## config.mk

```make
export PLATFORM = ihp-sg13g2
export DESIGN_NAME = regfile_commit_arbiter
export DESIGN_NICKNAME = d
export VERILOG_FILES = /design/src/rtl/regfile_commit_arbiter_pkg.sv /design/src/rtl/regfile_commit_arbiter_rr_scan.sv /design/src/rtl/regfile_commit_arbiter.sv
export SDC_FILE = /design/constraint.sdc
export NUM_CORES = 1
export LEC_CHECK = 0
export ABC_AREA = 1
export ABC_CLOCK_PERIOD_IN_PS = 4400
export BUFFER_PORTS_ARGS = -buffer_cell sg13g2_buf_2
export CORE_AREA = 17 17 248 297
export CTS_BUF_LIST = sg13g2_buf_16
export DETAILED_ROUTE_END_ITERATION = 10
export DIE_AREA = 0 0 265 314
export GPL_ROUTABILITY_DRIVEN = 0
export RECOVER_POWER = 25
export SETUP_SLACK_MARGIN = 0.3
export SLEW_MARGIN = 25
export SYNTH_ARGS = -nofsm -noshare
export SYNTH_HDL_FRONTEND = slang
export SYNTH_HIERARCHICAL = 1
export SYNTH_SLANG_ARGS = --single-unit
```

## constraint.sdc

```tcl
create_clock -name clk_i -period 4.4 [get_ports clk_i]
set_clock_uncertainty 0.2 [all_clocks]
set_input_delay 0.88 -clock clk_i [delete_from_list [all_inputs] [get_ports clk_i]]
set_output_delay 0.88 -clock clk_i [all_outputs]
set_load 0.1 [all_outputs]
```

## src/rtl/regfile_commit_arbiter_pkg.sv

```systemverilog
// -----------------------------------------------------------------------------
// regfile_commit_arbiter_pkg
//   Shared types and constants for the register-file commit path.
//   - XLEN / COMMIT_PORTS / LOG2_COMMIT_PORTS : default datapath geometry
//   - reg_addr_t    : architectural register index (x0..x31)
//   - wb_req_t      : one unit's writeback request (valid, rd, data)
//   - wb_port_sel_t : write-port index as reported on wb_port
//   - wrap_idx()    : single-step modulo used for round-robin index math
// -----------------------------------------------------------------------------
package regfile_commit_arbiter_pkg;

  localparam int XLEN              = 32;
  localparam int COMMIT_PORTS      = 2;
  localparam int LOG2_COMMIT_PORTS = 1;
  localparam int REG_ADDR_W        = 5;

  typedef logic [REG_ADDR_W-1:0] reg_addr_t;

  typedef struct packed {
    logic            valid;
    reg_addr_t       rd;
    logic [XLEN-1:0] data;
  } wb_req_t;

  typedef logic [LOG2_COMMIT_PORTS-1:0] wb_port_sel_t;

  // idx is always < 2*n at the call sites, so one conditional subtract
  // is a complete modulo and avoids a divider.
  function automatic int unsigned wrap_idx(input int unsigned idx,
                                           input int unsigned n);
    return (idx >= n) ? (idx - n) : idx;
  endfunction

endpackage

```

## src/rtl/regfile_commit_arbiter_rr_scan.sv

```systemverilog
// -----------------------------------------------------------------------------
// regfile_commit_arbiter_rr_scan
//   Purely combinational grant scan over requests that have already been
//   rotated so that slot 0 is the current round-robin head.
//   Ports:
//     rot_valid_i : per-slot request valid
//     rot_rd_i    : per-slot destination register, 5 bits each
//     rot_grant_o : per-slot grant (includes rd==0 requests, which take no port)
//     rot_write_o : per-slot "granted and occupies a write port"
//     rot_port_o  : per-slot write-port index (meaningful when rot_write_o set)
// -----------------------------------------------------------------------------
module regfile_commit_arbiter_rr_scan
  import regfile_commit_arbiter_pkg::*;
#(
  parameter int NUM_UNITS        = 4,
  parameter int WRITE_PORTS      = COMMIT_PORTS,
  parameter int LOG2_WRITE_PORTS = LOG2_COMMIT_PORTS
) (
  input  logic [NUM_UNITS-1:0]                  rot_valid_i,
  input  logic [NUM_UNITS*REG_ADDR_W-1:0]       rot_rd_i,
  output logic [NUM_UNITS-1:0]                  rot_grant_o,
  output logic [NUM_UNITS-1:0]                  rot_write_o,
  output logic [NUM_UNITS*LOG2_WRITE_PORTS-1:0] rot_port_o
);

  reg_addr_t rd_slot [NUM_UNITS];

  genvar gi;
  generate
    for (gi = 0; gi < NUM_UNITS; gi++) begin : g_unpack
      assign rd_slot[gi] = rot_rd_i[gi*REG_ADDR_W +: REG_ADDR_W];
    end
  endgenerate

  // Walk the slots in priority order. A nonzero rd needs a free port and
  // must not collide with any rd already granted earlier in this same scan;
  // the downstream XOR bank-select update breaks if one rd retires twice in
  // a single cycle. Writes to x0 are simply absorbed.
  always_comb begin
    logic [NUM_UNITS-1:0]                  grant_v;
    logic [NUM_UNITS-1:0]                  write_v;
    logic [NUM_UNITS*LOG2_WRITE_PORTS-1:0] port_v;
    int                                    used;
    logic                                  clash;

    grant_v = '0;
    write_v = '0;
    port_v  = '0;
    used    = 0;

    for (int i = 0; i < NUM_UNITS; i++) begin
      clash = 1'b0;
      for (int j = 0; j < i; j++) begin
        if (write_v[j] && (rd_slot[j] == rd_slot[i])) begin
          clash = 1'b1;
        end
      end

      if (rot_valid_i[i]) begin
        if (rd_slot[i] == '0) begin
          grant_v[i] = 1'b1;
        end else if ((used < WRITE_PORTS) && !clash) begin
          grant_v[i] = 1'b1;
          write_v[i] = 1'b1;
          // Ports are handed out densely from 0 in grant order.
          port_v[i*LOG2_WRITE_PORTS +: LOG2_WRITE_PORTS] = LOG2_WRITE_PORTS'(used);
          used = used + 1;
        end
      end
    end

    rot_grant_o = grant_v;
    rot_write_o = write_v;
    rot_port_o  = port_v;
  end

endmodule

```

## src/rtl/regfile_commit_arbiter.sv

```systemverilog
// -----------------------------------------------------------------------------
// regfile_commit_arbiter
//   Collects results from NUM_UNITS execution units over valid/ack and issues
//   up to WRITE_PORTS register-file writes per cycle, round-robin fair across
//   units, never retiring the same rd on two ports in one cycle.
//   Ports:
//     clk_i          : clock, all state on posedge
//     rst_i          : synchronous active-high reset
//     unit_valid_i   : per-unit result pending (rd/data held until acked)
//     unit_rd_i      : per-unit destination register, 5 bits each
//     unit_data_i    : per-unit result, XLEN bits each
//     unit_ack_o     : combinational accept, forced low during reset
//     rd_addr_o      : registered write address per port
//     rd_data_o      : registered write data per port
//     rd_retired_o   : registered write enable per port
//     wb_port_o      : registered port index of each unit's most recent write
// -----------------------------------------------------------------------------
module regfile_commit_arbiter
  import regfile_commit_arbiter_pkg::*;
#(
  parameter int NUM_UNITS        = 4,
  parameter int WRITE_PORTS      = COMMIT_PORTS,
  parameter int LOG2_WRITE_PORTS = LOG2_COMMIT_PORTS,
  parameter int XLEN             = regfile_commit_arbiter_pkg::XLEN
) (
  input  logic                                  clk_i,
  input  logic                                  rst_i,
  input  logic [NUM_UNITS-1:0]                  unit_valid_i,
  input  logic [NUM_UNITS*REG_ADDR_W-1:0]       unit_rd_i,
  input  logic [NUM_UNITS*XLEN-1:0]             unit_data_i,
  output logic [NUM_UNITS-1:0]                  unit_ack_o,
  output logic [WRITE_PORTS*REG_ADDR_W-1:0]     rd_addr_o,
  output logic [WRITE_PORTS*XLEN-1:0]           rd_data_o,
  output logic [WRITE_PORTS-1:0]                rd_retired_o,
  output logic [NUM_UNITS*LOG2_WRITE_PORTS-1:0] wb_port_o
);

  localparam int PTR_W = (NUM_UNITS > 1) ? $clog2(NUM_UNITS) : 1;
  localparam int PW    = LOG2_WRITE_PORTS;

  // ---------------------------------------------------------------------------
  // State
  // ---------------------------------------------------------------------------
  logic [PTR_W-1:0]                  rr_ptr_q,     rr_ptr_d;
  logic [WRITE_PORTS-1:0]            rd_retired_q, rd_retired_d;
  logic [WRITE_PORTS*REG_ADDR_W-1:0] rd_addr_q,    rd_addr_d;
  logic [WRITE_PORTS*XLEN-1:0]       rd_data_q,    rd_data_d;
  logic [NUM_UNITS*PW-1:0]           wb_port_q,    wb_port_d;

  // ---------------------------------------------------------------------------
  // Rotation: slot k of the scan is unit (rr_ptr + k) mod NUM_UNITS.
  // ---------------------------------------------------------------------------
  logic [PTR_W-1:0]                  slot_unit [NUM_UNITS];
  logic [NUM_UNITS-1:0]              rot_valid;
  logic [NUM_UNITS*REG_ADDR_W-1:0]   rot_rd;
  logic [NUM_UNITS-1:0]              rot_grant;
  logic [NUM_UNITS-1:0]              rot_write;
  logic [NUM_UNITS*PW-1:0]           rot_port;
  logic [NUM_UNITS-1:0]              unit_grant;

  genvar gi;
  generate
    for (gi = 0; gi < NUM_UNITS; gi++) begin : g_rotate
      assign slot_unit[gi] =
        PTR_W'(wrap_idx(int'(rr_ptr_q) + gi, NUM_UNITS));
      assign rot_valid[gi] = unit_valid_i[slot_unit[gi]];
      assign rot_rd[gi*REG_ADDR_W +: REG_ADDR_W] =
        unit_rd_i[slot_unit[gi]*REG_ADDR_W +: REG_ADDR_W];
    end
  endgenerate

  regfile_commit_arbiter_rr_scan #(
    .NUM_UNITS        (NUM_UNITS),
    .WRITE_PORTS      (WRITE_PORTS),
    .LOG2_WRITE_PORTS (LOG2_WRITE_PORTS)
  ) u_scan (
    .rot_valid_i (rot_valid),
    .rot_rd_i    (rot_rd),
    .rot_grant_o (rot_grant),
    .rot_write_o (rot_write),
    .rot_port_o  (rot_port)
  );

  // ---------------------------------------------------------------------------
  // Un-rotate grants back to unit order.
  // ---------------------------------------------------------------------------
  always_comb begin
    unit_grant = '0;
    for (int i = 0; i < NUM_UNITS; i++) begin
      if (rot_grant[i]) begin
        unit_grant[slot_unit[i]] = 1'b1;
      end
    end
  end

  // Acks are suppressed in reset so anything granted in that cycle is still
  // held by its unit and gets re-arbitrated after release.
  assign unit_ack_o = rst_i ? '0 : unit_grant;

  // ---------------------------------------------------------------------------
  // Next-state: output stage, wb_port tracking and round-robin pointer.
  // Unused ports keep their previous address/data; only the enable drops.
  // ---------------------------------------------------------------------------
  always_comb begin
    int               p;
    logic             any_grant;
    logic [PTR_W-1:0] last_unit;

    rd_retired_d = '0;
    rd_addr_d    = rd_addr_q;
    rd_data_d    = rd_data_q;
    wb_port_d    = wb_port_q;
    any_grant    = 1'b0;
    last_unit    = '0;
    p            = 0;

    for (int i = 0; i < NUM_UNITS; i++) begin
      if (rot_write[i]) begin
        p = int'(rot_port[i*PW +: PW]);
        rd_retired_d[p] = 1'b1;
        rd_addr_d[p*REG_ADDR_W +: REG_ADDR_W] = rot_rd[i*REG_ADDR_W +: REG_ADDR_W];
        rd_data_d[p*XLEN +: XLEN] = unit_data_i[slot_unit[i]*XLEN +: XLEN];
        wb_port_d[slot_unit[i]*PW +: PW] = rot_port[i*PW +: PW];
      end
      // Slots are in priority order, so the last hit is the furthest grant
      // from the head; the next scan starts just past it.
      if (rot_grant[i]) begin
        any_grant = 1'b1;
        last_unit = slot_unit[i];
      end
    end

    rr_ptr_d = any_grant
             ? PTR_W'(wrap_idx(int'(last_unit) + 1, NUM_UNITS))
             : rr_ptr_q;
  end

  always_ff @(posedge clk_i) begin
    if (rst_i) begin
      rr_ptr_q     <= '0;
      rd_retired_q <= '0;
      rd_addr_q    <= '0;
      rd_data_q    <= '0;
      wb_port_q    <= '0;
    end else begin
      rr_ptr_q     <= rr_ptr_d;
      rd_retired_q <= rd_retired_d;
      rd_addr_q    <= rd_addr_d;
      rd_data_q    <= rd_data_d;
      wb_port_q    <= wb_port_d;
    end
  end

  assign rd_retired_o = rd_retired_q;
  assign rd_addr_o    = rd_addr_q;
  assign rd_data_o    = rd_data_q;
  assign wb_port_o    = wb_port_q;

endmodule

```

Yosys cells after proc, flatten, opt, wreduce, memory -nomap -nowiden

Index checks and enable logic that the tools add are counted.

Register bits after elaboration: 82
Bits of input ports: 154
Output and inout bits: 84

Add/sub/neg operators: 17
$mul: 7
Magnitude comparators: 30
Eq/ne operators: 6
Shift operators: 20
Mux-type cells: 114
Bitwise operators: 8
Reduce and logical (&&, ||, !) cells: 27

Operator list:

| cell                                                    | number |
|---|---|
| variable part select 128 x 8 -> 32 bit                  | 4 |
| 2-to-1 mux 32 bit                                       | 8 |
| bitwise mux 64 bit                                      | 3 |
| 2-to-1 mux 64 bit                                       | 3 |
| variable shift 32 x 33 -> 64 bit (first input constant) | 3 |
| variable part select 32 x 33 -> 64 bit                  | 3 |
| negator 4 -> 33 bit                                     | 3 |
| negator 6 -> 33 bit                                     | 3 |
| variable shift 5 x 33 -> 10 bit (first input constant)  | 3 |
| variable part select 5 x 33 -> 10 bit                   | 3 |
| < comparator 32 x 3 -> 1 bit (second input constant)    | 3 |
| variable part select 20 x 6 -> 5 bit                    | 4 |
| adder 32 x 2 -> 32 bit (second input constant)          | 2 |
| 2-to-1 mux 1 bit                                        | 54 |
| 2-to-1 mux 4 bit                                        | 9 |
| bitwise mux 10 bit                                      | 3 |
| == test 5 bit                                           | 6 |
| 2-to-1 mux 10 bit                                       | 3 |
| < comparator 2 x 3 -> 1 bit (second input constant)     | 8 |
| 2-to-1 mux 2 bit                                        | 12 |
| logical AND 1 bit                                       | 20 |
| logical NOT 5 bit                                       | 4 |
| multiplier 2 x 3 -> 5 bit (second input constant)       | 4 |
| demux 1 bit (select 2 bit)                              | 8 |
| other kinds (18)                                        | 53 |

Longest topological paths before layout

Gate-level depths: netlist of the first run.

Depth after elaboration: 34
Mapped depth: 27
Gate-level depth less buffers: 22

Cells and area by module

The synthesis of the first run kept the hierarchy.

Modules (own cells, without submodules):

| module                         | instances | cells each | area an instance (sq um) |
|---|---|---|---|
| regfile_commit_arbiter         | 1         | 1759       | 17947.5 |
| regfile_commit_arbiter_rr_scan | 1         | 100        | 1003.4 |

Worst setup path before layout of the first run

Ideal clock, no wire load.

Path kind: input to output
From: input port unit_rd_i[5]
To: output port unit_ack_o[2]
Data arrival time: 2.730 ns
Slack: 0.590 ns
Stages on the path: 17
Buffers on the path: 1
Path through: inv_1 -> a21oi_1 -> o21ai_1 -> inv_1 -> nor2_2 -> nand2_1 -> nor2b_2 -> nor2b_2 -> inv_1 -> nor3_1 -> a21oi_1 -> nor2b_2 -> nand2_1 -> o21ai_1 -> buf_1 -> a22oi_1 -> a21oi_1

Cells in the longest elaborated chain, start to end: 27

Ends and longest elaborated chain:

| item                                                                  | RTL line                             | RTL |
|---|---|---|
| start: declaration                                                    | regfile_commit_arbiter.sv:29         | `input logic [NUM_UNITS*REG_ADDR_W-1:0] unit_rd_i,` |
| variable part select 20 x 6 -> 5 bit *                                | regfile_commit_arbiter.sv:68         | `unit_rd_i[slot_unit[gi]*REG_ADDR_W +: REG_ADDR_W];` |
| via rot_rd[0]                                                         | regfile_commit_arbiter.sv:55         | `logic [NUM_UNITS*REG_ADDR_W-1:0] rot_rd;` |
| logical NOT 5 bit *                                                   | regfile_commit_arbiter_rr_scan.sv:60 | `if (rd_slot[i] == '0) begin` |
| 2-to-1 mux 1 bit *                                                    | regfile_commit_arbiter_rr_scan.sv:60 |  |
| 2-to-1 mux 1 bit *                                                    | regfile_commit_arbiter_rr_scan.sv:59 | `if (rot_valid_i[i]) begin` |
| via rot_write[0]                                                      | regfile_commit_arbiter.sv:57         | `logic [NUM_UNITS-1:0] rot_write;` |
| branches (longest 17 deep; another with < comparator 32 x 3 -> 1 bit) | --                                   |  |
| logical AND 1 bit *                                                   | regfile_commit_arbiter_rr_scan.sv:62 | `end else if ((used < WRITE_PORTS) && !clash) begin` |
| 2-to-1 mux 1 bit *                                                    | regfile_commit_arbiter_rr_scan.sv:62 |  |
| 2-to-1 mux 1 bit *                                                    | regfile_commit_arbiter_rr_scan.sv:60 |  |
| 2-to-1 mux 1 bit *                                                    | regfile_commit_arbiter_rr_scan.sv:59 |  |
| via rot_grant[3]                                                      | regfile_commit_arbiter.sv:56         | `logic [NUM_UNITS-1:0] rot_grant;` |
| 2-to-1 mux 4 bit *                                                    | regfile_commit_arbiter.sv:90         | `if (rot_grant[i]) begin` |
| 2-to-1 mux 4 bit *                                                    | regfile_commit_arbiter.sv:98         | `assign unit_ack_o = rst_i ? '0 : unit_grant;` |
| end: declaration                                                      | regfile_commit_arbiter.sv:31         | `output logic [NUM_UNITS-1:0] unit_ack_o,` |

Mark *: on every way through the listed nets, which the timed path passes.

Worst setup path in the final report of the first run

From: input port unit_rd_i[5]
To: output port unit_ack_o[3]

Same word-level chain as after synthesis.

==> PnR_summary.wiki, run 1 <==
{| class="wikitable"
! Metric !! Value
|-
| Cell count of the worst reg-to-reg path || 21
|-
| Endpoints failing hold || 0
|-
| Total clock buffers created by CTS || 17
|-
| Leading register cell type out of synthesis || dfrbpq_1
|-
| Pins over their fanout limit || 1
|-
| Pre-CTS worst setup slack || 0.500 ns
|-
| DRC violations left || 0
|-
| Die Area || 83200 sq um
|-
| Cell depth of the worst min-delay path || 4
|-
| Worst setup endpoint || unit_ack_o[3]
|-
| Count of endpoints failing setup in the final report || 0
|-
| Average cell area after synthesis || 10.2 sq um
|-
| Number of buffers and inverters on the critical path || 5
|-
| Post-synthesis sequential area ratio || 21.2%
|-
| Crit Path Category || primary input to primary output
|-
| CP startpoint kind || primary input
|-
| PnR worst setup slack || 0.472 ns
|-
| Row count || 73
|-
| First-pass GRT wire length || 90.0 mm
|-
| Horizontal die dimension || 265 um
|-
| Worst slew margin || 12.5%
|-
| Number of different library cells in the post-synthesis netlist || 30
|-
| FF+latch count, synth || 82
|-
| Number of detailed-routing iterations run before antenna repair || 5
|-
| Final Critical Period || 3.93 ns
|-
| Antenna fix cells || 0
|-
| Die Span Y || 314 um
|-
| Initial antenna violation count || 0
|-
| Commonest non-fill, non-tap cell in the layout || nand2_1
|-
| Launch point of the worst path || unit_rd_i[5]
|-
| Ratio of routed vias to standard cells || 6.01
|-
| R2R Path Start || rr_ptr_q[0]$_SDFFE_PP0P_
|-
| Fin util || 35.3%
|-
| Worst Tran Pin Value || 2.20 ns
|-
| Cells taking the most area after synthesis || dfrbpq_1 (21%), nand2_1 (18%), a21oi_1 (12%), o21ai_1 (9.4%), nand3_1 (9.2%)
|-
| TritonCTS clock tree || done
|-
| TritonCTS Sinks || 82
|-
| Count of filler cells inserted in the layout || 4414
|-
| Source-to-sink clock delay at the later pin of the worst-skew pair || 0.22 ns
|-
| Total power per unit cell area || 403 nW/um^2
|-
| Worst path top cell family by delay || compound AO/OA/AOI/OAI gates
|-
| Max Cap Violations || 0
|-
| Area Growth Syn to Fin || 18.3%
|-
| Area fraction of the dominant cell type after synthesis || 21.2%
|-
| Arr. time, crit path || 2.85 ns
|-
| Reg2Reg Capture Point || rd_data_o[48]$_SDFF_PP0_
|-
| Combined global-route utilization of all metal layers || 9.33%
|-
| Largest fanout of any net on the critical path || 7
|-
| Pin count of the biggest net entering global routing || 38
|-
| Area post-placement || 21600 sq um
|-
| Tap cells || 0
|-
| Detailed router's first-iteration violation count || 911
|-
| Non-Filler Cell Area, Final || 22400 sq um
|-
| Aggregate routed wire length || 60.6 mm
|-
| Count of mapped cells out of synthesis || 1859
|-
| Highest Clock Rate || 255 MHz
|-
| Placed wire-length estimate || 50.3 mm
|-
| RSZ-0062 raised after global routing || no
|-
| Via count of the first global-routing pass || 12707
|-
| Fraction of layout instances using a drive strength above 1 || 11.6%
|-
| Average detailed-routed wire length per instance || 26.9 um
|-
| Clk Tree Root Cell || buf_16
|-
| Antenna Violating Nets Remaining || 0
|-
| Final period utilization || 89.3%
|-
| Worst vdd ir || 7.56 mV
|-
| H-tree lvl count || 4
|-
| Metal3 wire length || 26.1 mm
|-
| Number of top-level pins || 238
|-
| Category of the worst setup path capture point || primary output
|-
| Cell taking the most area after synthesis || dfrbpq_1
|-
| Hold Slack || 0.197 ns
|-
| Yosys Warn Count || 4
|-
| Clock tree buffer depth || 2
|-
| Biggest cell delay along the critical path || 0.20 ns
|-
| IO Port Bufs || 237
|-
| Setup total negative slack || 0 ns
|-
| LEAKAGE || 2.64 uW
|-
| Hold Path Class || flop to flop
|-
| Critical Path Stages || 18
|-
| Via count || 13555
|-
| Number of nets in the finished design || 2397
|-
| Cell Chain, Critical Path || buf_2 > inv_1 > a21oi_1 > o21ai_1 > inv_1 > nor2_2 > nand2_1 > nor2b_2 > nor2b_2 > inv_1 > nor3_1 > a21oi_1 > nor2b_2 > nand2_1 > o21ai_1 > a22oi_1 > a21oi_1 > buf_16
|-
| Leftover overflow at the end of global routing || 0
|-
| Slowest CP cell || o21ai_1
|-
| Detailed-routing wirelength on Metal2 || 30.4 mm
|-
| Metal4 wire len || 4.09 mm
|-
| Status || finished, violations left
|-
| Most frequent cells in the layout || nand2_1 (480), a21oi_1 (255), buf_1 (215)
|-
| Max-slew violations || 0
|-
| Data required time of the critical path || 3.32 ns
|-
| Initial cell density of the core || 29.8%
|-
| Worst-path clk slew || 0.02 ns
|-
| Violated checks || max-fanout violations
|-
| Worst reg2reg setup slack || 0.80 ns
|-
| Standard cell core area || 63600 sq um
|-
| Netlist area before placement || 19000 sq um
|}
==> final cells by class <==
cell class	count	area [sq um]	area share [%]
Clock buffer	17	771	3.44
Clock inverter	14	76.2	0.340
Inverter	188	1050	4.68
Multi-Input combinational cell	1450	12300	55.0
Sequential cell	82	4020	17.9
Tie cell	83	602	2.69
Timing Repair Buffer	421	3570	15.9
==> report_power, final <==
group / switching (uW) / internal [uW]
logic: 4640 / 1950
registers: 124 / 1470
clock network: 286 / 567
total: 5050 / 3990
==> flip-flops by register name (all words and copies together), names as in the netlist <==
| signal | count |
|---|---|
| rd_addr_o | 10 |
| wb_port_o | 4 |
| rd_retired_o | 2 |
| rd_data_o | 64 |
| rr_ptr_q | 2 |
==> timing repair <==
action | CTS | global route
gates resized for setup | 0 | 9
hold buffers | 0 | 0
endpoints found under the setup margin | 0 | 5
setup buffers | 0 | 1
==> logic make-up (layout without fill, tap and decap cells) <==
family,Yosys count,after routing,synth area share (%)
buffers and inverters,325,640,13.8
xor gates and xnor gates,30,30,2.30
DFF,82,82,21.2
AOI/OAI and AO/OA,472,472,22.8
and+or+nand+nor,944,944,39.5
other,2,83,0.0766
muxes,4,4,0.383
==> cell usage after synthesis (5+ instances only) <==
cell	instances
buf_2	40
nor2_2	5
nor2b_1	7
a21oi_1	259
buf_1	50
dfrbpq_1	82
inv_2	9
buf_8	18
xor2_1	19
inv_1	178
nor2_1	152
and2_1	17
buf_4	29
a22oi_1	14
nand3_1	192
nand2_1	480
nor3_1	11
o21ai_1	197
nand2_2	11
nand2b_1	59
xnor2_1	11
==> metrics by stage <==
step                      instances  power, uW
after floorplan                1940       6520
after global placement         2223       7970
after detailed placement       2223       8100
after CTS                      2254       8990
after global routing           2255       9770
final                          2255       9040
==> worst min path at each step <==
stage,end,start
floorplan,wb_port_o[1]$_SDFF_PP0_,rr_ptr_q[1]$_SDFFE_PP0P_
global placement,rd_data_o[26]$_SDFF_PP0_,rd_data_o[26]$_SDFF_PP0_
CTS,rd_data_o[10]$_SDFF_PP0_,rd_data_o[10]$_SDFF_PP0_
detailed placement,rd_data_o[10]$_SDFF_PP0_,rd_data_o[10]$_SDFF_PP0_
finish,rd_data_o[10]$_SDFF_PP0_,rd_data_o[10]$_SDFF_PP0_
global route,rd_data_o[10]$_SDFF_PP0_,rd_data_o[10]$_SDFF_PP0_
==> worst reg2reg max path, stage by stage (launching register included) <==
cell	delay (ns)
dfrbpq_1	0.27
buf_2	0.17
buf_1	0.12
buf_1	0.18
o21ai_1	0.14
o21ai_1	0.21
inv_2	0.11
nor2_2	0.07
nor2b_2	0.11
nor2b_2	0.08
inv_1	0.12
nor3_1	0.06
a21oi_1	0.10
nor2b_2	0.14
nand3_1	0.13
inv_1	0.17
nand2_1	0.27
inv_2	0.17
buf_1	0.23
buf_1	0.25
nor2_1	0.10
a21oi_1	0.09
==> routing by layer <==
metal	track usage (%)	vias up	share of wire, %
Metal4	0.306	13	6.7
Metal3	14.4	605	43
Metal1	-	6751	-
Metal2	23.5	6186	50
Metal5	0	-	0.14
Power figures use the tool's default switching activity.
==> run 2, diff against run 1 <==
--- a/config.mk
+++ b/config.mk
@@ -14,6 +14,7 @@
 export DIE_AREA = 0 0 265 314
 export GPL_ROUTABILITY_DRIVEN = 0
 export RECOVER_POWER = 25
+export REMOVE_ABC_BUFFERS = 1
 export SETUP_SLACK_MARGIN = 0.3
 export SLEW_MARGIN = 25
 export SYNTH_ARGS = -nofsm -noshare
==> run 2 against run 1 <==
Effect of this change: the flow still finishes with violations (max-fanout violations); die area did not move; routed wire length fell by 1.2%; via count fell by 0.21%; sequential power barely moved; critical path depth did not move; sequential share of layout area fell by 0.11 points; fmax rose by 3.1%; clock power rose by 0.6%; worst setup slack improved by 0.12 ns; final area rose by 0.62%; critical endpoint unchanged.
==> PnR_summary.wiki, run 2 (synthesized netlist as in run 1, its figures left out) <==
{| class="wikitable"
! Metric !! Value
|-
| Category of the worst setup path capture point || primary output
|-
| Leftover overflow at the end of global routing || 0
|-
| Max-slew violations || 0
|-
| Area post-placement || 21700 sq um
|-
| Via count of the first global-routing pass || 12889
|-
| Number of top-level pins || 238
|-
| H-tree lvl count || 4
|-
| IO Port Bufs || 237
|-
| Total clock buffers created by CTS || 17
|-
| Sequential cell area in the final layout || 4020 sq um
|-
| TritonCTS Sinks || 82
|-
| Count of endpoints failing setup in the final report || 0
|-
| Worst reg2reg setup slack || 0.78 ns
|-
| Via count || 13527
|-
| Clk Tree Root Cell || buf_16
|-
| Cell Count, Final, Fillers Out || 2273
|-
| Antenna fix cells || 0
|-
| Die Area || 83200 sq um
|-
| Horizontal die dimension || 265 um
|-
| Commonest non-fill, non-tap cell in the layout || nand2_1
|-
| RSZ-0062 raised after global routing || no
|-
| Worst slew margin || 12.1%
|-
| Violated checks || max-fanout violations
|-
| Number of nets in the finished design || 2415
|-
| Pins over their fanout limit || 1
|-
| Worst vdd ir || 7.85 mV
|-
| Non-Filler Cell Area, Final || 22600 sq um
|-
| Combined area of the multi-input logic cells || 12300 sq um
|-
| Average detailed-routed wire length per instance || 26.3 um
|-
| Tap cells || 0
|-
| Largest fanout of any net on the critical path || 6
|-
| CP startpoint kind || primary input
|-
| Placed Cells incl. Taps || 2234
|-
| Source-to-sink clock delay at the later pin of the worst-skew pair || 0.23 ns
|-
| Setup total negative slack || 0 ns
|-
| Final Critical Period || 3.81 ns
|-
| Max Cap Violations || 0
|-
| Aggregate routed wire length || 59.9 mm
|-
| Ratio of routed vias to standard cells || 5.95
|-
| Endpoints failing hold || 0
|-
| Total design power || 9080 uW
|-
| Most frequent cells in the layout || nand2_1 (480), a21oi_1 (254), buf_1 (234)
|-
| TritonCTS clock tree || done
|-
| Initial cell density of the core || 29.8%
|-
| First-pass GRT wire length || 88.7 mm
|-
| Fraction of layout instances using a drive strength above 1 || 11.4%
|-
| Highest Clock Rate || 262 MHz
|-
| Worst Tran Pin Value || 2.20 ns
|-
| Number of detailed-routing iterations run before antenna repair || 5
|-
| Status || finished, violations left
|-
| Pin count of the biggest net entering global routing || 38
|-
| Final period utilization || 86.6%
|-
| Row count || 73
|-
| Placed wire-length estimate || 49.4 mm
|-
| Crit Path Category || primary input to primary output
|-
| Die Span Y || 314 um
|-
| Standard cell core area || 63600 sq um
|-
| Total power per unit cell area || 403 nW/um^2
|-
| Combined global-route utilization of all metal layers || 9.18%
|-
| LEAKAGE || 2.63 uW
|-
| Data required time of the critical path || 3.32 ns
|-
| Area Growth Syn to Fin || 19.0%
|-
| Detailed router's first-iteration violation count || 843
|-
| Initial antenna violation count || 0
|-
| Antenna Violating Nets Remaining || 0
|-
| Hold Path Class || flop to flop
|-
| Count of filler cells inserted in the layout || 4415
|-
| Arr. time, crit path || 2.73 ns
|-
| Worst-path clk slew || 0.02 ns
|-
| Clock tree buffer depth || 2
|-
| Flip-flop count of the largest register after layout || 64
|-
| DRC violations left || 0
|}
[run 2: cell types whose count changed in the layout (fill, tap and decap cells not counted)]
| cell | previous run | this run |
|---|---|---|
| inv_1 | 190 | 191 |
| a21oi_2 | 5 | 6 |
| buf_2 | 202 | 200 |
| buf_1 | 215 | 234 |
| inv_2 | 11 | 10 |
| a21oi_1 | 255 | 254 |
| buf_4 | 0 | 1 |
[run 2: area by class of cell]
cell class | count | area share [%]
Clock inverter | 14 | 0.338
Inverter | 188 | 4.64
Sequential cell | 82 | 17.8
Clock buffer | 17 | 3.42
Timing Repair Buffer | 439 | 16.4
Multi-Input combinational cell | 1450 | 54.7
Tie cell | 83 | 2.67
[run 2: power breakdown]
part	total [uW]	internal, uW	switching, uW
sequential	1590	1470	114
clock	860	567	291
combinational	6640	1980	4650
[run 2: path summary, 6_finish.rpt]
kind              cells after the start                startpoint                  endpoint
setup / recovery                     18              unit_rd_i[5]             unit_ack_o[3]
hold / removal                        4  rd_data_o[45]$_SDFF_PP0_  rd_data_o[45]$_SDFF_PP0_
setup reg to reg                     23  rr_ptr_q[1]$_SDFFE_PP0P_  rd_data_o[58]$_SDFF_PP0_
hold reg to reg                       4  rd_data_o[45]$_SDFF_PP0_  rd_data_o[45]$_SDFF_PP0_
[run 2: critical path: stages]
cell and delay (ns):
buf_2 0.06, inv_1 0.04, a21oi_1 0.08, o21ai_1 0.18, inv_1 0.18, nor2_2 0.08, nand2_1 0.07, nor2b_2 0.08
nor2b_2 0.08, inv_1 0.11, nand2_1 0.09, nand3_1 0.07, nand4_1 0.14, nand2_1 0.06, o21ai_1 0.15, a22oi_1 0.15
a21oi_2 0.11, buf_16 0.11
[run 2: stage by stage]
stage               util (%)  hold WS (ns)  setup slack (ns)
finish                  35.5         0.196             0.589
global route            35.5         0.227             0.328
CTS                     35.4         0.198             0.330
detailed placement      34.1         0.187             0.517
global placement        34.1         0.184             0.614
floorplan                  -         0.445             -3.89
[run 2: metal layers]
| layer | vias up | track usage, % | wire length (um) |
|---|---|---|---|
| Metal4 | 10 | 0.276 | 3360 |
| Metal5 | - | 0.00833 | 53 |
| Metal1 | 6801 | - | - |
| Metal2 | 6186 | 22.3 | 30000 |
| Metal3 | 530 | 14.8 | 26400 |
[run 2: what timing repair did]
action                     4_1_cts  5_1_grt
gates resized for setup          1       12
hold buffers                     0        0
setup endpoints to repair        4       19
setup buffers                    0        8
pin swaps                        0        4
==> run 3, diff against run 2 <==
--- a/config.mk
+++ b/config.mk
@@ -5,13 +5,13 @@
 export SDC_FILE = /design/constraint.sdc
 export NUM_CORES = 1
 export LEC_CHECK = 0
-export ABC_AREA = 1
 export ABC_CLOCK_PERIOD_IN_PS = 4400
 export BUFFER_PORTS_ARGS = -buffer_cell sg13g2_buf_2
-export CORE_AREA = 17 17 248 297
+export CORE_AREA = 17 17 248 296
 export CTS_BUF_LIST = sg13g2_buf_16
+export CTS_CLUSTER_DIAMETER = 30
 export DETAILED_ROUTE_END_ITERATION = 10
-export DIE_AREA = 0 0 265 314
+export DIE_AREA = 0 0 265 313
 export GPL_ROUTABILITY_DRIVEN = 0
 export RECOVER_POWER = 25
 export REMOVE_ABC_BUFFERS = 1
==> run 3 against run 2 <==
Effect of this change: the run still ends with max-fanout violations unresolved; first-iteration DRC count is 20% higher; routed wire length is 3.8% lower; worst setup slack got worse by 0.066 ns; via count shrank 17%; synthesized cell count decreased by 35%; sequential power down 4%; hold slack gained 0.0031 ns; combinational power shrank 21%; utilization decreased by 1.1 points; critical endpoint is now unit_ack_o[2].
==> PnR_summary.wiki, run 3 <==
{| class="wikitable"
! Metric !! Value
|-
| Status || finished, violations left
|-
| Violated checks || max-fanout violations
|-
| Antenna fix cells || 0
|-
| Source-to-sink clock delay at the later pin of the worst-skew pair || 0.22 ns
|-
| Row count || 73
|-
| LEAKAGE || 2.70 uW
|-
| Commonest non-fill, non-tap cell in the layout || buf_1
|-
| CP startpoint kind || primary input
|-
| Average detailed-routed wire length per instance || 36.1 um
|-
| Most Frequent Cell on Critical Path || and2_1
|-
| Worst path top cell family by delay || compound AO/OA/AOI/OAI gates
|-
| Die Area || 82900 sq um
|-
| Number of detailed-routing iterations run before antenna repair || 5
|-
| Total clock buffers created by CTS || 17
|-
| Most frequent cells in the layout || buf_1 (205), buf_2 (201), a21oi_1 (187)
|-
| DRC violations left || 0
|-
| Detailed router's first-iteration violation count || 1009
|-
| Endpoints failing hold || 0
|-
| Aggregate routed wire length || 57.6 mm
|-
| Ratio of routed vias to standard cells || 7.05
|-
| Area fraction of the dominant cell type after synthesis || 21.3%
|-
| First-pass GRT wire length || 84.6 mm
|-
| Die Span Y || 313 um
|-
| Reg2Reg Capture Point || rd_data_o[60]$_SDFF_PP0_
|-
| Average cell area after synthesis || 15.7 sq um
|-
| Category of the worst setup path capture point || primary output
|-
| PnR worst setup slack || 0.523 ns
|-
| Yosys Warn Count || 4
|-
| Hold Crit Endpoint || rd_data_o[14]$_SDFF_PP0_
|-
| Slowest CP cell || a221oi_1
|-
| Hold Path Class || flop to flop
|-
| Leading register cell type out of synthesis || dfrbpq_1
|-
| Highest Clock Rate || 258 MHz
|-
| Placed wire-length estimate || 46.5 mm
|-
| Most frequent cell after synthesis || a21oi_1
|-
| Flip-flop count of the largest register after layout || 64
|-
| Final period utilization || 88.1%
|-
| Worst slew margin || 61.3%
|-
| Crit Path Category || primary input to primary output
|-
| R2R Path Start || rr_ptr_q[0]$_SDFFE_PP0P_
|-
| Biggest cell delay along the critical path || 0.27 ns
|-
| Arr. time, crit path || 2.80 ns
|-
| Cell taking the most area after synthesis || dfrbpq_1
|-
| Count of mapped cells out of synthesis || 1203
|-
| IO Port Bufs || 237
|-
| Combined global-route utilization of all metal layers || 8.90%
|-
| Critical Path Stages || 14
|-
| Initial cell density of the core || 29.7%
|-
| Hold Path Origin || rd_data_o[14]$_SDFF_PP0_
|-
| Tap cells || 0
|-
| Max-slew violations || 0
|-
| Final Critical Period || 3.88 ns
|-
| Number of top-level pins || 238
|-
| Cell Chain, Critical Path || buf_2 > and2_1 > a21oi_1 > a21oi_2 > xor2_1 > nor3_2 > a221oi_1 > a221oi_1 > and2_1 > o21ai_1 > buf_2 > mux4_1 > and2_1 > buf_16
|-
| Pin count of the biggest net entering global routing || 40
|-
| Cell count of the worst reg-to-reg path || 16
|-
| Pre-CTS worst setup slack || 0.244 ns
|-
| Count of endpoints failing setup in the final report || 0
|-
| Worst vdd ir || 3.54 mV
|-
| Largest fanout of any net on the critical path || 6
|-
| Count of filler cells inserted in the layout || 4276
|-
| Net switching share of the total power || 48.0%
|-
| Clock tree buffer depth || 2
|-
| Number of nets in the finished design || 1736
|-
| Commonest cells in the netlist || a21oi_1 (188), mux2_1 (106), nor2_1 (100)
|-
| TritonCTS Sinks || 82
|-
| Area post-placement || 21000 sq um
|-
| Post-synthesis sequential area ratio || 21.3%
|-
| Cell depth of the worst min-delay path || 4
|-
| Non-Filler Cell Area, Final || 21800 sq um
|-
| Data required time of the critical path || 3.32 ns
|-
| Fraction of power consumed by sequential logic || 20.0%
|-
| Number of buffers and inverters on the critical path || 3
|-
| Initial antenna violation count || 0
|-
| Share of power burned in the clock network || 11.1%
|-
| Total power per unit cell area || 348 nW/um^2
|-
| Max Cap Violations || 0
|-
| FF+latch count, synth || 82
|-
| H-tree lvl count || 4
|-
| Standard cell core area || 63600 sq um
|-
| Combinational share of power || 68.9%
|-
| Worst reg2reg setup slack || 0.72 ns
|-
| Number of different library cells in the post-synthesis netlist || 40
|-
| Worst-path clk slew || 0.03 ns
|-
| Via count || 11245
|-
| TritonCTS clock tree || done
|-
| Hold Slack || 0.199 ns
|-
| Combined area of the multi-input logic cells || 12600 sq um
|-
| RSZ-0062 raised after global routing || no
|-
| Worst Tran Pin Value || 0.971 ns
|-
| Clk Tree Root Cell || buf_16
|-
| Net switching power || 3650 uW
|-
| Antenna Violating Nets Remaining || 0
|-
| Netlist area before placement || 18900 sq um
|-
| Area Growth Syn to Fin || 15.6%
|-
| Cells taking the most area after synthesis || dfrbpq_1 (21%), mux4_1 (18%), mux2_1 (10%), a21oi_1 (9.0%), a221oi_1 (4.5%)
|-
| Via count of the first global-routing pass || 10924
|-
| Sequential cell area in the final layout || 4020 sq um
|-
| Fraction of layout instances using a drive strength above 1 || 15.2%
|-
| Leftover overflow at the end of global routing || 0
|-
| Pins over their fanout limit || 1
|-
| Horizontal die dimension || 265 um
|-
| Internal || 3960 uW
|}
[run 3: worst max path at each step]
stage	endpoint	from
floorplan	rd_data_o[36]$_SDFF_PP0_	rr_ptr_q[0]$_SDFFE_PP0P_
finish	unit_ack_o[2]	unit_rd_i[12]
global route	unit_ack_o[2]	rr_ptr_q[0]$_SDFFE_PP0P_
detailed placement	unit_ack_o[2]	unit_rd_i[12]
CTS	unit_ack_o[2]	rr_ptr_q[0]$_SDFFE_PP0P_
global placement	unit_ack_o[1]	unit_rd_i[12]
[run 3: repair_timing]
action / in CTS / in global routing
hold buffers: 0 / 0
pin swaps: 1 / 1
endpoints found under the setup margin: 4 / 4
setup buffers: 2 / 6
hold endpoints to repair: 0 / 0
gates resized for setup: 1 / 0
[run 3: per-layer routing]
metal   vias to the layer above  part of all wire, %  wire length [um]  track usage (%)
Metal5                        -                0.030                17                0
Metal4                        2                  7.6              4360            0.546
Metal3                      565                   40             23200             12.7
Metal2                     5292                   52             30000             23.4
Metal1                     5386                    -                 -                -
[run 3: metrics by stage]
stage | std cells | setup TNS, ns | util [%] | total power (uW)
after floorplan | 1152 | -265.50 | - | 6260
after global placement | 1555 | 0 | 33.0 | 6640
after detailed placement | 1555 | 0 | 33.0 | 6710
after CTS | 1588 | 0 | 34.4 | 7590
after global routing | 1594 | 0 | 34.3 | 8090
final | 1594 | 0 | 34.3 | 7610
[run 3: power groups by stage]
stage	Combinational (uW)	Sequential (uW)	Clock (uW)
floorplan	3740	2510	0
global placement	5110	1530	0
detailed placement	5180	1530	0
CTS	5200	1520	866
global route	5650	1540	898
finish	5240	1520	848
[run 3: cells by family (layout without fill, tap and decap cells)]
kind of cell / count (synthesis) / count (layout) / synth area share (%)
XOR/XNOR: 30 / 30 / 2.31
flip-flops: 82 / 82 / 21.3
AND/OR/NAND/NOR: 349 / 349 / 16.4
buffers and inverters: 172 / 482 / 11.8
AO/OA/AOI/OAI: 373 / 373 / 20.1
other: 2 / 83 / 0.0769
multiplexers: 195 / 195 / 28.0
[run 3: tightest hold or removal path: stages, from the launching register on]
cell and delay (ns):
dfrbpq_1 0.17, inv_1 0.03, a22oi_1 0.06, nand3b_1 0.04, a21oi_1 0.05
[run 3: area by class of cell]
cell class,count,share of cell area (%)
timing repair buffer,411,16.1
tie,83,2.76
clock inverter,14,0.349
clock buffer,17,3.53
inverter,40,1.01
multi-input combinational,947,57.9
sequential,82,18.4
